`src/rtl/instr_ctrl.sv`:
```
// Instruction-sequencing controller for the 8-bit RISC CPU: fetch, decode and strobe sequencing.
// Optional feature: define INSTR_CTRL_CONDJMP_EN for zero-flag conditional JMP (ir[0]=1).
module instr_ctrl (
  input  logic       clk,
  input  logic       rst,
  input  logic [7:0] rom_data,
  input  logic [3:0] flags,
  output logic [7:0] rom_addr,
  output logic       rom_rd,
  output logic [7:0] ram_addr,
  output logic       ram_rd,
  output logic       ram_wr,
  output logic [3:0] op,
  output logic [1:0] src_sel,
  output logic [3:0] reg_addr,
  output logic       reg_wr,
  output logic       acc_wr,
  output logic [7:0] pc,
  output logic       halted
);

  localparam logic [2:0] S_FETCH  = 3'd0;
  localparam logic [2:0] S_DECODE = 3'd1;
  localparam logic [2:0] S_OPF    = 3'd2;
  localparam logic [2:0] S_OPL    = 3'd3;
  localparam logic [2:0] S_EXEC   = 3'd4;
  localparam logic [2:0] S_WB     = 3'd5;
  localparam logic [2:0] S_HALT   = 3'd6;

  localparam logic [3:0] OP_NOP = 4'd0;
  localparam logic [3:0] OP_LDO = 4'd1;
  localparam logic [3:0] OP_LDA = 4'd2;
  localparam logic [3:0] OP_LDR = 4'd3;
  localparam logic [3:0] OP_PRE = 4'd4;
  localparam logic [3:0] OP_STO = 4'd5;
  localparam logic [3:0] OP_ADD = 4'd6;
  localparam logic [3:0] OP_XOR = 4'd13;
  localparam logic [3:0] OP_JMP = 4'd14;
  localparam logic [3:0] OP_HLT = 4'd15;

  logic [2:0] state_q, state_d;
  logic [7:0] pc_q, pc_d;
  logic [7:0] ir_q, ir_d;
  logic [7:0] opnd_q, opnd_d;
  logic [3:0] opc;
  logic       jmpTaken;
  logic       aluOp;

  function automatic logic isLong(input logic [3:0] code);
    return (code == OP_LDO) || (code == OP_LDA) || (code == OP_STO) || (code == OP_JMP);
  endfunction

  assign opc   = ir_q[7:4];
  assign aluOp = (opc >= OP_ADD) && (opc <= OP_XOR);

`ifdef INSTR_CTRL_CONDJMP_EN
  logic zf_q;
  logic unused_flags;
  assign unused_flags = ^{flags[3], flags[1:0]};

  always_ff @(posedge clk or posedge rst) begin
    if (rst)
      zf_q <= 1'b0;
    else if (state_q == S_WB && aluOp)
      zf_q <= flags[2];
  end

  assign jmpTaken = !ir_q[0] || zf_q;
`else
  logic unused_flags;
  assign unused_flags = ^flags;
  assign jmpTaken = 1'b1;
`endif

  always_comb begin
    state_d = state_q;
    pc_d    = pc_q;
    ir_d    = ir_q;
    opnd_d  = opnd_q;
    case (state_q)
      S_FETCH: state_d = S_DECODE;
      S_DECODE: begin
        ir_d = rom_data;
        pc_d = pc_q + 8'd1;
        if (isLong(rom_data[7:4]))
          state_d = S_OPF;
        else if (rom_data[7:4] == OP_HLT)
          state_d = S_HALT;
        else
          state_d = S_EXEC;
      end
      S_OPF: state_d = S_OPL;
      S_OPL: begin
        opnd_d  = rom_data;
        pc_d    = pc_q + 8'd1;
        state_d = S_EXEC;
      end
      S_EXEC: state_d = S_WB;
      S_WB: begin
        state_d = S_FETCH;
        if (opc == OP_JMP && jmpTaken)
          pc_d = opnd_q;
      end
      S_HALT:  state_d = S_HALT;
      default: state_d = S_FETCH;
    endcase
  end

  always_ff @(posedge clk or posedge rst) begin
    if (rst) begin
      state_q <= S_FETCH;
      pc_q    <= 8'h00;
      ir_q    <= 8'h00;
      opnd_q  <= 8'h00;
    end else begin
      state_q <= state_d;
      pc_q    <= pc_d;
      ir_q    <= ir_d;
      opnd_q  <= opnd_d;
    end
  end

  // Strobes are decoded from state and masked by rst so an aborted instruction drops them at once.
  always_comb begin
    rom_addr = pc_q;
    rom_rd   = 1'b0;
    ram_rd   = 1'b0;
    ram_wr   = 1'b0;
    reg_wr   = 1'b0;
    acc_wr   = 1'b0;
    op       = OP_NOP;
    src_sel  = 2'd0;
    halted   = 1'b0;
    if (state_q == S_EXEC || state_q == S_WB) begin
      op = opc;
      if (opc == OP_LDO)
        src_sel = 2'd1;
      else if (opc == OP_LDA)
        src_sel = 2'd2;
    end
    case (state_q)
      S_FETCH, S_OPF: rom_rd = 1'b1;
      S_EXEC: begin
        if (opc == OP_LDO) begin
          rom_addr = opnd_q;
          rom_rd   = 1'b1;
        end
        if (opc == OP_LDA)
          ram_rd = 1'b1;
      end
      S_WB: begin
        if (opc == OP_LDO || opc == OP_LDA || opc == OP_LDR)
          reg_wr = 1'b1;
        if (opc == OP_PRE || aluOp)
          acc_wr = 1'b1;
        if (opc == OP_STO)
          ram_wr = 1'b1;
      end
      S_HALT:  halted = 1'b1;
      default: ;
    endcase
    if (rst) begin
      rom_rd = 1'b0;
      ram_rd = 1'b0;
      ram_wr = 1'b0;
      reg_wr = 1'b0;
      acc_wr = 1'b0;
    end
  end

  assign ram_addr = isLong(opc) ? opnd_q : 8'h00;
  assign reg_addr = ir_q[3:0];
  assign pc       = pc_q;

endmodule
```
`config.mk`:
```
export PLATFORM = asap7
export DESIGN_NAME = instr_ctrl
export DESIGN_NICKNAME = d
export VERILOG_FILES = /design/src/rtl/instr_ctrl.sv
export SDC_FILE = /design/constraint.sdc
export NUM_CORES = 1
export LEC_CHECK = 0
export ABC_CLOCK_PERIOD_IN_PS = 270
export BUFFER_PORTS_ARGS = -buffer_cell BUFx4_ASAP7_75t_R
export CAP_MARGIN = 20
export CORE_ASPECT_RATIO = 2
export CORE_MARGIN = 1
export CORE_UTILIZATION = 50
export CORNER = BC
export DETAILED_ROUTE_END_ITERATION = 6
export GPL_TIMING_DRIVEN = 0
export PLACE_DENSITY = 0.78
export SLEW_MARGIN = 0
export SYNTH_ARGS = -nofsm -noshare
export SYNTH_HDL_FRONTEND = slang
export SYNTH_SLANG_ARGS = --single-unit
```
`constraint.sdc`:
```
# times in ps, capacitances in fF
create_clock -name clk -period 270 [get_ports clk]
set_input_delay 54 -clock clk [delete_from_list [all_inputs] [get_ports clk]]
set_output_delay 54 -clock clk [all_outputs]
set_load 5 [all_outputs]
```
# == Word-level counts from Yosys, hierarchy flattened ==
# Index checks and enable logic that the tools add are counted.
# word_totals
ff_bits,27
in_bits,14
output_inout_bits,40
wordCells,68
# classes
addsub,1
n_lt_le_gt_ge,2
eq_ne,18
mux,28
reduce_logical,15
# op_table
op,count
$mux W8,4
$pmux W3 S6,1
$pmux W8 S2,1
$mux W1,15
$eq A4 B2 Y1 const B,3
$eq A4 B3 Y1 const B,3
$eq A4 B4 Y1 const B,3
$eq A3 B3 Y1 const B,3
$logic_or A1 B1 Y1,9
$add A8 B1 Y8 const B,1
$eq A4 B1 Y1 const B,2
$mux W2,4
$eq A3 B2 Y1 const B,2
$ge A4 B3 Y1 const B,1
$le A4 B4 Y1 const B,1
$mux W4,1
$reduce_or A2 Y1,2
$eq A3 B1 Y1 const B,1
$logic_not A3 Y1,1
$mux W3,1
$ne A2 B2 Y1 const B,1
$pmux W1 S2,1
$reduce_and A2 Y1,1
$reduce_bool A2 Y1,1
$logic_and A1 B1 Y1,1

# == Depth between registers and ports, before layout ==
# Gate-level depths: netlist (run 1).
# depth
word_depth,6
ltp_mapped,7
depth_no_buf,4

# == Least setup slack after synthesis (run 1) ==
# OpenSTA, ideal clock, no wires.
# synth_timing
kind,input to output
start,in rst
end,out ram_wr
arrival_time_ps,185.1
required_time_ps,216.0
setup_slack_ps,30.9
cell_stages,3
path_buffers,0
path_cell_list,INVx1 > AND4x1 > AND4x2
# synth_via
elab_chain_cells,1
# synth_lines
element,line_no,text
start: declaration,5,"input logic rst,"
$mux W1,162,if (rst) begin
end: declaration,12,"output logic ram_wr,"
# Every way passes these cells.

# == Worst setup path after layout (run 1) ==
# layout_timing
start,reg ir_q[7]
end,out rom_addr[2]
# layout_via
elab_chain_cells,3
# layout_lines
element,line_no,text
start: declaration,43,"logic [7:0] ir_q, ir_d;"
start signal: assignment,118,ir_q <= ir_d;
$eq A4 B1 Y1,144,if (opc == OP_LDO) begin
$mux W8,144,
$mux W8,141,case (state_q)
end: declaration,8,"output logic [7:0] rom_addr,"
# Every way passes these cells.

==> impl_metrics.py, run 1 <==
metrics = {
    "detailed_routing": {
        "initialDrtViolationCount": 63,
        "avgViaCountPerCell": 6.14,
        "detail_route.first_pass.iterations": 2,
        "total_wirelength_of_the_detailed_routed_design_um": 628,
        "routed_wire_length_per_instance_um": 1.73,
        "num_vias": 2236,
        "drc": 0,
        "detail-route-antenna-nets": 0,
    },
    "power_and_ir_drop": {
        "leakagePower_nw": 21.0,
        "ir_drop_mv": 12.2,
        "power-per-cell-area_nw_per_um2": 38100,
        "report.power.total_mw": 1.41,
    },
    "critical_path": {
        "critPathSlowestCell": "DFFASRHQNx1_ASAP7_75t_R",
        "worstSetupPathType": "reg2out",
        "crit_path_frequent_cell": "BUFx6f_ASAP7_75t_R",
        "critical_path_required_ps": 216,
        "reg2reg_from": "ir_q[6]",
        "reg2regPathDepth": 6,
        "timing.critical_path.arrival_ps": 219,
        "worstPathCellList": "BUFx6f, AND2x4, AND5x2, BUFx6f, AND3x1, AOI21x1, BUFx6f",
        "path_depth": 7,
        "critical_path_buf_inv_count": 3,
        "worst_setup_path_start_kind": "flop",
        "crit_start": "ir_q[7]",
        "worst-path-max-fanout": 5,
        "cpLargestDelayFamily": "simple AND/OR/NAND/NOR gates",
        "cp_slowest_stage_delay_ps": 48,
        "kind_of_end_point_of_the_critical_path": "primary output",
    },
    "status": {
        "violations": "setup timing",
        "outcome": "finished with violations",
    },
    "placement": {
        "place_congestion": 0.534,
        "dpl_worst_slack_ps": -20.7,
        "dpl.hpwl_um": 474,
        "buffer_ports.inserted": 49,
    },
    "sta": {
        "max_freq_mhz": 3660,
        "max_slew_headroom_pct": 65.2,
        "setup_viol_count_final": 8,
        "report.final.slew_viol_count": 0,
        "worst_slew_pin_slew_ps": 111,
        "setup_repair_after_global_routing_missed_its_margin": "true",
        "final_min_period_over_clock_period_pct": 101,
        "skew_ps": 3.72,
        "final.min_clock_period_ps": 273,
        "final_hold_viol_count": 0,
        "setup_slack_ps": -3.40,
    },
    "synthesis": {
        "synth_seq_area_share_pct": 38.6,
        "postSynth.asyncResetShare_pct": 100,
        "syn_area_um2": 26.5,
        "syn_inst": 200,
        "synth.largest_area_cell": "DFFASRHQNx1_ASAP7_75t_R",
        "post-synth-top-area-fraction_pct": 38.6,
        "avgSynthCellArea_um2": 0.133,
        "synth-main-ff-cell": "DFFASRHQNx1_ASAP7_75t_R",
        "ys_warn_count": 1,
        "ys_ff_latch": 27,
        "netlist_top_cells_area": "DFFASRHQNx1_ASAP7_75t_R, OA21x2_ASAP7_75t_R, NAND2x1_ASAP7_75t_R",
        "synth_cell_type_count": 39,
    },
    "die": {
        "start_util_pct": 52.3,
        "floorplan_row_count": 37,
        "die-area_um2": 88.0,
        "pin_count": 54,
        "chipWidth_um": 7.15,
        "placeableCoreArea_um2": 50.7,
        "die_y_um": 12.3,
    },
    "final_layout": {
        "mostFrequentLayoutCell": "BUFx4_ASAP7_75t_R",
        "final_cell_mix": "BUFx4_ASAP7_75t_R, DFFASRHQNx1_ASAP7_75t_R, TIEHIx1_ASAP7_75t_R, INVx1_ASAP7_75t_R, OA21x2_ASAP7_75t_R",
        "share_of_post_route_cells_with_drive_strength_above_1_pct": 43.4,
        "num-fill-cells": 276,
        "fin_nets": 305,
        "insertedDiodeCount": 0,
        "layout-area-overhead-vs-synth_pct": 39.2,
    },
    "clock_network": {
        "clk_root_buffer_cell": "BUFx2_ASAP7_75t_R",
        "htree_levels": 1,
        "tritoncts": "done",
        "numClockSinks": 27,
        "post_cts_hold_buffer_count": 0,
        "clock_path_buffers": 2,
        "clock_slew_at_reported_path_ffs_ps": 34,
        "cts_made_buffers": 3,
        "clk_latency_ps": 39,
    },
    "job": {
        "drv_cap": 0,
    },
    "grt": {
        "pin_count_of_the_biggest_net_entering_global_routing": 31,
        "via_count_of_the_first_global_routing_pass": 2115,
        "grt.total_usage_pct": 8.85,
        "first_pass_grt_wire_length_um": 990,
        "global_route.overflow_total": 0,
    },
    "worst_hold_path": {
        "hold_path_class": "in2async",
    },
}
[per-layer routing]
layer / vias to the layer above / track usage, % / wire (µm)
M7: - / 0 / 0
M6: 0 / 0 / 0
M5: 0 / 3.26 / 29
M4: 36 / 1.54 / 42
M3: 156 / 21.1 / 369
M2: 1210 / 16.3 / 187
M1: 834 / - / -
[cell families after synthesis]
family	Yosys count	share of synthesized area [%]
simple gates	70	24.7
compound gates	53	22.6
buf+inv	44	10.8
flops	27	38.6
xor+xnor	5	3.08
other cells	1	0.165
[per-stage QoR]
| step | utilization (%) | cell area (µm²) | instances | hold WS (ps) | TNS, ps |
|---|---|---|---|---|---|
| finish | 72.9 | 36.9 | 364 | 29.3 | -20.2 |
| global route | 72.9 | 36.9 | 364 | 30.9 | -63.8 |
| CTS | 71.4 | 36.2 | 357 | 31.9 | -18.1 |
| detailed placement | 68.7 | 34.8 | 349 | 48.7 | -60.2 |
| global placement | 68.7 | 34.8 | 349 | 47.9 | -55.1 |
| floorplan | - | 27.7 | 226 | 46.8 | 0 |
[worst reg2reg max path, stage delays in order, from the launching register on]
cell	delay, ps
DFFASRHQNx1_ASAP7_75t_R	48
BUFx6f_ASAP7_75t_R	16
BUFx3_ASAP7_75t_R	17
OR3x1_ASAP7_75t_R	25
OR4x2_ASAP7_75t_R	39
AND2x2_ASAP7_75t_R	24
AOI221x1_ASAP7_75t_R	13
[registers in the layout, indices dropped and copies added, names as in the netlist]
signal	flops
opnd_q	8
pc	8
state_q	3
ir_q	8
[final cells by class]
type                            count  area, µm²  share of cell area [%]
Tie cell                           27       1.18                    3.20
Sequential cell                    27       10.2                    27.7
Timing Repair Buffer               60       6.49                    17.6
Clock buffer                        4      0.292                   0.789
Tap cell                           74       2.16                    5.84
Inverter                           26       1.18                    3.20
Multi-Input combinational cell    128       13.6                    36.9
Buffer                             18       1.79                    4.85
[final timing paths]
path                               end  slack, ps
max                        rom_addr[2]         -3
min in group clk               ir_q[0]         32
max in group asynchronous        pc[0]        207
min                            ir_q[1]         29
min reg2reg                    ir_q[3]         50
max reg2reg                      pc[2]         73
[synth_stat cells, types with 4 or more instances]
| library cell | number |
|---|---|
| DFFASRHQNx1_ASAP7_75t_R | 27 |
| INVx1_ASAP7_75t_R | 25 |
| AND3x1_ASAP7_75t_R | 15 |
| OR3x1_ASAP7_75t_R | 9 |
| NAND2x1_ASAP7_75t_R | 19 |
| NOR2x1_ASAP7_75t_R | 8 |
| AND5x1_ASAP7_75t_R | 6 |
| BUFx2_ASAP7_75t_R | 8 |
| AOI21x1_ASAP7_75t_R | 9 |
| BUFx3_ASAP7_75t_R | 4 |
| AND2x2_ASAP7_75t_R | 4 |
| AO32x1_ASAP7_75t_R | 4 |
| OA21x2_ASAP7_75t_R | 21 |
| AO21x1_ASAP7_75t_R | 5 |
[power breakdown]
part,switching (mW),internal (mW),leakage [nW]
sequential,0.0823,0.265,3.26
clock,0.0464,0.0200,0.174
combinational,0.507,0.486,17.6
[what timing repair did]
action	4_1_cts	5_1_grt
resized for setup	20	9
pin swaps	2	2
setup buffers	4	6
endpoints found under the setup margin	20	10
gates cloned	0	1
(Power assumes the default switching activity.)
==> inputs of run 2 (changes only) <==
- ABC_CLOCK_PERIOD_IN_PS: 270 -> 275
- CORE_UTILIZATION: 50 -> 45
- PLACE_DENSITY: 0.78 -> 0.71
- SKIP_LAST_GASP: default -> 1
- clock period: 270 -> 275 ps (I/O delays scaled with it)
==> run 2 against run 1 <==
Net effect: the run still ends with setup timing unresolved; global-route usage is 0.67 points lower; count of clock-buffer cells in the layout stayed put; sequential share of layout area is 0.22 points higher; via count is 2.5% lower; routed wire length is 1.8% lower; combinational power is 4.4% lower; critical path type unchanged; worst hold slack better by 3.9 ps; worst setup slack better by 1.9 ps; register-to-register slack better by 9.7 ps; total power is 3.7% lower.
==> impl_metrics.py, run 2 (synthesized netlist as in run 1, its figures left out) <==
metrics = {
    "detailed_routing": {
        "detail-route-antenna-nets": 0,
        "wl_m4_um": 40,
        "avgViaCountPerCell": 5.99,
        "detail_route.first_pass.iterations": 2,
        "routed_wire_length_per_instance_um": 1.70,
        "num_vias": 2181,
        "initialDrtViolationCount": 62,
        "drc": 0,
        "route.layer.m2.wl_um": 190,
        "total_wirelength_of_the_detailed_routed_design_um": 617,
        "detailroute.wirelength.m3_um": 363,
    },
    "job": {
        "drv_cap": 0,
    },
    "critical_path": {
        "critPathSlowestCell": "DFFASRHQNx1_ASAP7_75t_R",
        "cp_slowest_stage_delay_ps": 50,
        "worst-path-max-fanout": 7,
        "worst_setup_path_start_kind": "flop",
        "cpLargestDelayFamily": "buffers and inverters",
        "worstSetupPathType": "reg2out",
        "kind_of_end_point_of_the_critical_path": "primary output",
        "ff2ff_setup_slack_ps": 83,
        "worstPathCellList": "INVx1, BUFx6f, AND5x2, BUFx6f, AND3x1, AOI21x1, BUFx6f",
        "critical_path_required_ps": 220,
        "timing.critical_path.arrival_ps": 221,
        "critical_path_buf_inv_count": 4,
        "crit_path_frequent_cell": "BUFx6f_ASAP7_75t_R",
    },
    "placement": {
        "dpl_worst_slack_ps": -18.7,
        "buffer_ports.inserted": 49,
        "dpl.hpwl_um": 467,
        "place_congestion": 0.529,
    },
    "grt": {
        "first_pass_grt_wire_length_um": 998,
        "via_count_of_the_first_global_routing_pass": 2080,
        "grt.total_usage_pct": 8.18,
        "pin_count_of_the_biggest_net_entering_global_routing": 31,
        "global_route.overflow_total": 0,
    },
    "final_layout": {
        "insertedDiodeCount": 0,
        "num-fill-cells": 344,
        "mostFrequentLayoutCell": "BUFx4_ASAP7_75t_R",
        "share_of_post_route_cells_with_drive_strength_above_1_pct": 43.0,
        "post-route-util_pct": 64.5,
        "fin_nets": 301,
        "layout-area-overhead-vs-synth_pct": 38.1,
        "final_cell_mix": "BUFx4_ASAP7_75t_R, DFFASRHQNx1_ASAP7_75t_R, TIEHIx1_ASAP7_75t_R, INVx1_ASAP7_75t_R, OA21x2_ASAP7_75t_R",
    },
    "die": {
        "pin_count": 54,
        "placeableCoreArea_um2": 56.9,
        "floorplan_row_count": 39,
        "start_util_pct": 46.7,
        "die_y_um": 12.9,
        "die-area_um2": 95.5,
        "chipWidth_um": 7.43,
    },
    "worst_hold_path": {
        "hold_path_class": "in2reg",
    },
    "sta": {
        "worst_slew_pin_slew_ps": 97.8,
        "max_slew_headroom_pct": 69.5,
        "setup_slack_ps": -1.47,
        "max_freq_mhz": 3620,
        "setup-tns-final_ps": -3.12,
        "report.final.slew_viol_count": 0,
        "setup_viol_count_final": 3,
        "final.min_clock_period_ps": 276,
        "setup_repair_after_global_routing_missed_its_margin": "true",
        "hold_slack_ps": 33.1,
        "final_hold_viol_count": 0,
        "final_min_period_over_clock_period_pct": 101,
        "skew_ps": 3.30,
    },
    "clock_network": {
        "clk_root_buffer_cell": "BUFx2_ASAP7_75t_R",
        "clk_latency_ps": 38,
        "clock_path_buffers": 2,
        "numClockSinks": 27,
        "clock_slew_at_reported_path_ffs_ps": 33,
        "tritoncts": "done",
        "cts_made_buffers": 3,
        "htree_levels": 1,
    },
    "power_and_ir_drop": {
        "p_sw_mw": 0.612,
        "leakagePower_nw": 20.7,
        "power_frac_comb_pct": 70.1,
        "clockPowerShare_pct": 4.7,
        "report.power.total_mw": 1.35,
        "pwr-share-seq_pct": 25.2,
        "swShare_pct": 45.2,
        "ir_drop_mv": 12.9,
        "power-per-cell-area_nw_per_um2": 37000,
        "design_internal_power_mw": 0.742,
    },
    "status": {
        "violations": "setup timing",
        "outcome": "finished with violations",
    },
}
==> run 2: cell count changes in the layout (fill, tap and decap cells not counted), sizes merged <==
| cell | previous run | this run |
|---|---|---|
| BUF | 82 | 78 |
==> run 2: layer usage <==
layer,global-route usage (%),vias up,share of wire [%]
M1,-,825,-
M2,14.8,1196,31
M3,19.6,130,59
M4,1.68,30,6.5
M5,3.22,0,3.6
M6,0,0,0
M7,0,-,0
==> run 2: per-stage QoR <==
stage | area [µm²] | std cells
3_3_place_gp | 34.9 | 353
3_5_place_dp | 34.9 | 353
4_1_cts | 36.0 | 361
5_1_grt | 36.7 | 364
6_report | 36.7 | 364
2_1_floorplan | 27.7 | 226
==> run 2: repair_timing <==
action / 4_1_cts / 5_1_grt
setup buffers: 3 / 3
setup endpoints to repair: 20 / 17
gates cloned: 1 / 0
hold buffers: 0 / 0
pin swaps: 1 / 2
gates resized for setup: 8 / 17
==> run 2: cell type report <==
type	instances	area (µm²)	area share (%)
Multi-Input combinational cell	128	13.6	37.2
Sequential cell	27	10.2	27.9
Timing Repair Buffer	56	6.09	16.6
Tap cell	78	2.27	6.21
Buffer	18	1.76	4.81
Inverter	26	1.20	3.26
Tie cell	27	1.18	3.22
Clock buffer	4	0.292	0.796
==> run 2: worst reg2reg max path, delay by kind of cell, from the launching register on <==
family                 cells  stage delay [ps]
AND/OR/NAND/NOR            3               84
AO/OA/AOI/OAI              1               14
flip-flops                 1               48
buffers and inverters      2               34
==> run 2: power groups by stage <==
| stage | sequential, mW | clock (mW) | combinational, mW |
|---|---|---|---|
| finish | 0.341 | 0.0643 | 0.949 |
| detailed placement | 0.351 | 0 | 0.886 |
| floorplan | 0.338 | 0 | 0.674 |
| CTS | 0.341 | 0.0663 | 0.915 |
| global route | 0.347 | 0.0696 | 0.987 |
| global placement | 0.350 | 0 | 0.882 |
==> run 2: final timing paths <==
| check | startpoint | end | cells after the start |
|---|---|---|---|
| max in group asynchronous | rst | ir_q[6] | 2 |
| worst min register to register | ir_q[1] | ir_q[1] | 2 |
| worst min-delay path | rom_data[3] | opnd_q[3] | 2 |
| worst max-delay path | state_q[2] | rom_addr[5] | 7 |
| min in group asynchronous | rst | pc[2] | 2 |
| worst max register to register | ir_q[5] | pc[2] | 6 |
==> inputs of run 3 (changes only) <==
- ABC_AREA: default -> 1
- BUFFER_PORTS_ARGS: -buffer_cell BUFx4_ASAP7_75t_R -> default
- DONT_BUFFER_PORTS: default -> 1
- PLACE_DENSITY: 0.71 -> 0.63
==> run 3 against run 2 <==
Net effect: the flow now finishes without violations; non-clock buffer count decreased by 63; sequential power decreased by 67%; sequential share of layout area increased by 3.7 points; clock power increased by 21%; via count decreased by 10%; synthesized cell count increased by 14%; die area increased by 4.7%; cell area decreased by 12%; worst hold slack got worse by 21 ps; critical endpoint is now ram_addr[7]; largest cell class unchanged.
==> impl_metrics.py, run 3 <==
metrics = {
    "detailed_routing": {
        "detail-route-antenna-nets": 0,
        "drc": 0,
        "avgViaCountPerCell": 5.72,
        "total_wirelength_of_the_detailed_routed_design_um": 581,
        "initialDrtViolationCount": 24,
        "num_vias": 1952,
        "routed_wire_length_per_instance_um": 1.70,
        "detail_route.first_pass.iterations": 2,
    },
    "grt": {
        "grt.total_usage_pct": 7.24,
        "global_route.overflow_total": 0,
        "via_count_of_the_first_global_routing_pass": 1920,
        "pin_count_of_the_biggest_net_entering_global_routing": 32,
        "first_pass_grt_wire_length_um": 927,
    },
    "critical_path": {
        "kind_of_end_point_of_the_critical_path": "primary output",
        "worst-path-max-fanout": 8,
        "worstSetupPathType": "reg2out",
        "critical_path_required_ps": 220,
        "worst_setup_path_start_kind": "flop",
        "cp_slowest_stage_delay_ps": 57,
        "critPathSlowestCell": "DFFASRHQNx1_ASAP7_75t_R",
        "worstPathCellList": "AND2x2, OA211x2, AO21x1, AND2x2",
        "crit_path_frequent_cell": "AND2x2_ASAP7_75t_R",
        "timing.critical_path.arrival_ps": 212,
    },
    "power_and_ir_drop": {
        "power_frac_comb_pct": 16.5,
        "p_sw_mw": 0.0785,
        "ir_drop_mv": 4.01,
        "power-per-cell-area_nw_per_um2": 7010,
        "swShare_pct": 34.6,
        "pwr-share-seq_pct": 49.3,
        "design_internal_power_mw": 0.148,
        "leakagePower_nw": 17.4,
        "clockPowerShare_pct": 34.2,
    },
    "sta": {
        "setup_slack_ps": 7.69,
        "max_freq_mhz": 3740,
        "final.min_clock_period_ps": 267,
        "skew_ps": 2.39,
        "final_hold_viol_count": 0,
        "setup_viol_count_final": 0,
        "final_min_period_over_clock_period_pct": 97.2,
        "setup_repair_after_global_routing_missed_its_margin": "false",
        "setup-tns-final_ps": 0,
        "max_slew_headroom_pct": 39.9,
        "hold_slack_ps": 12.2,
        "report.final.slew_viol_count": 0,
        "worst_slew_pin_slew_ps": 192,
    },
    "status": {
        "outcome": "completed",
    },
    "synthesis": {
        "post-synth-top-area-fraction_pct": 36.4,
        "syn_inst": 228,
        "synth.cells.most_frequent": "INVx1_ASAP7_75t_R, AO21x1_ASAP7_75t_R, NOR2x1_ASAP7_75t_R",
        "synth-main-ff-cell": "DFFASRHQNx1_ASAP7_75t_R",
        "ys_ff_latch": 27,
        "synth_cell_type_count": 29,
        "netlist_top_cells_area": "DFFASRHQNx1_ASAP7_75t_R, AO21x1_ASAP7_75t_R, NOR2x1_ASAP7_75t_R",
        "ys_warn_count": 1,
        "synthMostInstantiatedCell": "INVx1_ASAP7_75t_R",
        "synth.largest_area_cell": "DFFASRHQNx1_ASAP7_75t_R",
        "syn_area_um2": 28.1,
        "postSynth.asyncResetShare_pct": 100,
        "synth_seq_area_share_pct": 36.4,
        "avgSynthCellArea_um2": 0.123,
    },
    "clock_network": {
        "clock_slew_at_reported_path_ffs_ps": 22,
        "clk_latency_ps": 42,
        "numClockSinks": 27,
        "htree_levels": 1,
        "clock_path_buffers": 2,
        "post_cts_hold_buffer_count": 0,
        "clk_root_buffer_cell": "BUFx4_ASAP7_75t_R",
        "tritoncts": "done",
        "cts_made_buffers": 3,
    },
    "final_layout": {
        "layout-area-overhead-vs-synth_pct": 15.0,
        "share_of_post_route_cells_with_drive_strength_above_1_pct": 23.2,
        "final_cell_mix": "INVx1_ASAP7_75t_R, NOR2x1_ASAP7_75t_R, DFFASRHQNx1_ASAP7_75t_R, TIEHIx1_ASAP7_75t_R, AO21x1_ASAP7_75t_R",
        "cell_count_final_fillers_out": 341,
        "insertedDiodeCount": 0,
        "mostFrequentLayoutCell": "INVx1_ASAP7_75t_R",
        "fin_nets": 274,
    },
    "die": {
        "placeableCoreArea_um2": 61.6,
        "pin_count": 54,
        "start_util_pct": 45.7,
        "die_y_um": 13.2,
        "die-area_um2": 100,
        "chipWidth_um": 7.59,
        "floorplan_row_count": 41,
    },
    "placement": {
        "dpl_worst_slack_ps": 21.8,
        "place_congestion": 0.536,
        "buffer_ports.inserted": 0,
        "dpl.hpwl_um": 475,
        "place.detailed.instances": 336,
    },
    "worst_hold_path": {
        "hold_path_class": "in2reg",
    },
    "job": {
        "drv_cap": 0,
    },
}
run 3: cell count changes after synthesis, moves of 6 or more:
| cell | previous run | this run |
|---|---|---|
| AND2x2_ASAP7_75t_R | 4 | 13 |
| AND3x1_ASAP7_75t_R | 15 | 21 |
| AO21x1_ASAP7_75t_R | 5 | 32 |
| INVx1_ASAP7_75t_R | 25 | 36 |
| NAND2x1_ASAP7_75t_R | 19 | 9 |
| NOR2x1_ASAP7_75t_R | 8 | 32 |
| OA21x2_ASAP7_75t_R | 21 | 7 |
| OR3x1_ASAP7_75t_R | 9 | 0 |
run 3: metrics by stage:
stage | utilization, % | instance area, µm² | power [mW]
floorplan | - | 29.2 | 0.148
finish | 52.5 | 32.3 | 0.227
global placement | 51.4 | 31.6 | 0.152
CTS | 52.2 | 32.1 | 0.228
detailed placement | 51.4 | 31.6 | 0.152
global route | 52.5 | 32.3 | 0.234
run 3: worst max-delay path: cells and delay by family (launching register included):
kind | cells | cell delay, ps
AO/OA/AOI/OAI | 2 | 52
flip-flops | 1 | 57
AND/OR/NAND/NOR | 2 | 58
run 3: per-layer routing:
layer	routed length, µm	track usage [%]	up-vias
M7	0	0	-
M6	0	0	0
M5	27	2.86	0
M4	41	2.46	33
M3	331	17.1	82
M2	180	12.4	1073
M1	-	-	764
run 3: cell type report:
cell class | count | area, µm²
Tap cell | 82 | 2.39
Clock inverter | 1 | 0.0875
Tie cell | 27 | 1.18
Buffer | 10 | 1.20
Multi-Input combinational cell | 149 | 14.8
Sequential cell | 27 | 10.2
Inverter | 41 | 2.01
Fill cell | 391 | 29.2
Clock buffer | 3 | 0.306
Timing Repair Buffer | 1 | 0.0875
run 3: worst paths after layout:
check / start / endpoint / slack, ps / cells past startpoint
max in group asynchronous: rst / pc[2] / 198 / 1
hold / removal: rom_data[5] / state_q[1] / 12 / 2
setup reg to reg: state_q[1] / pc[1] / 94 / 8
setup / recovery: ir_q[6] / ram_addr[7] / 8 / 4
min in group asynchronous: rst / ir_q[1] / 43 / 1
hold reg to reg: pc[3] / pc[3] / 43 / 1
run 3: cell families after synthesis:
kind of cell | after synthesis | synth area share, %
AOI/OAI and AO/OA | 60 | 21.6
and+or+nand+nor | 89 | 30.4
buffers and inverters | 51 | 11.4
DFF | 27 | 36.4
other | 1 | 0.156
run 3: what timing repair did:
item / in CTS / in global routing
setup buffers: 1 / 0
pin swaps: 0 / 0
gates resized for setup: 1 / 11
endpoints found under the setup margin: 9 / 9
run 3: power groups by stage:
stage               Combinational [mW]  Sequential [mW]  Clock [mW]
floorplan                       0.0338            0.115           0
global placement                0.0370            0.115           0
detailed placement              0.0371            0.115           0
CTS                             0.0373            0.112      0.0792
global route                    0.0393            0.112      0.0828
finish                          0.0374            0.112      0.0775
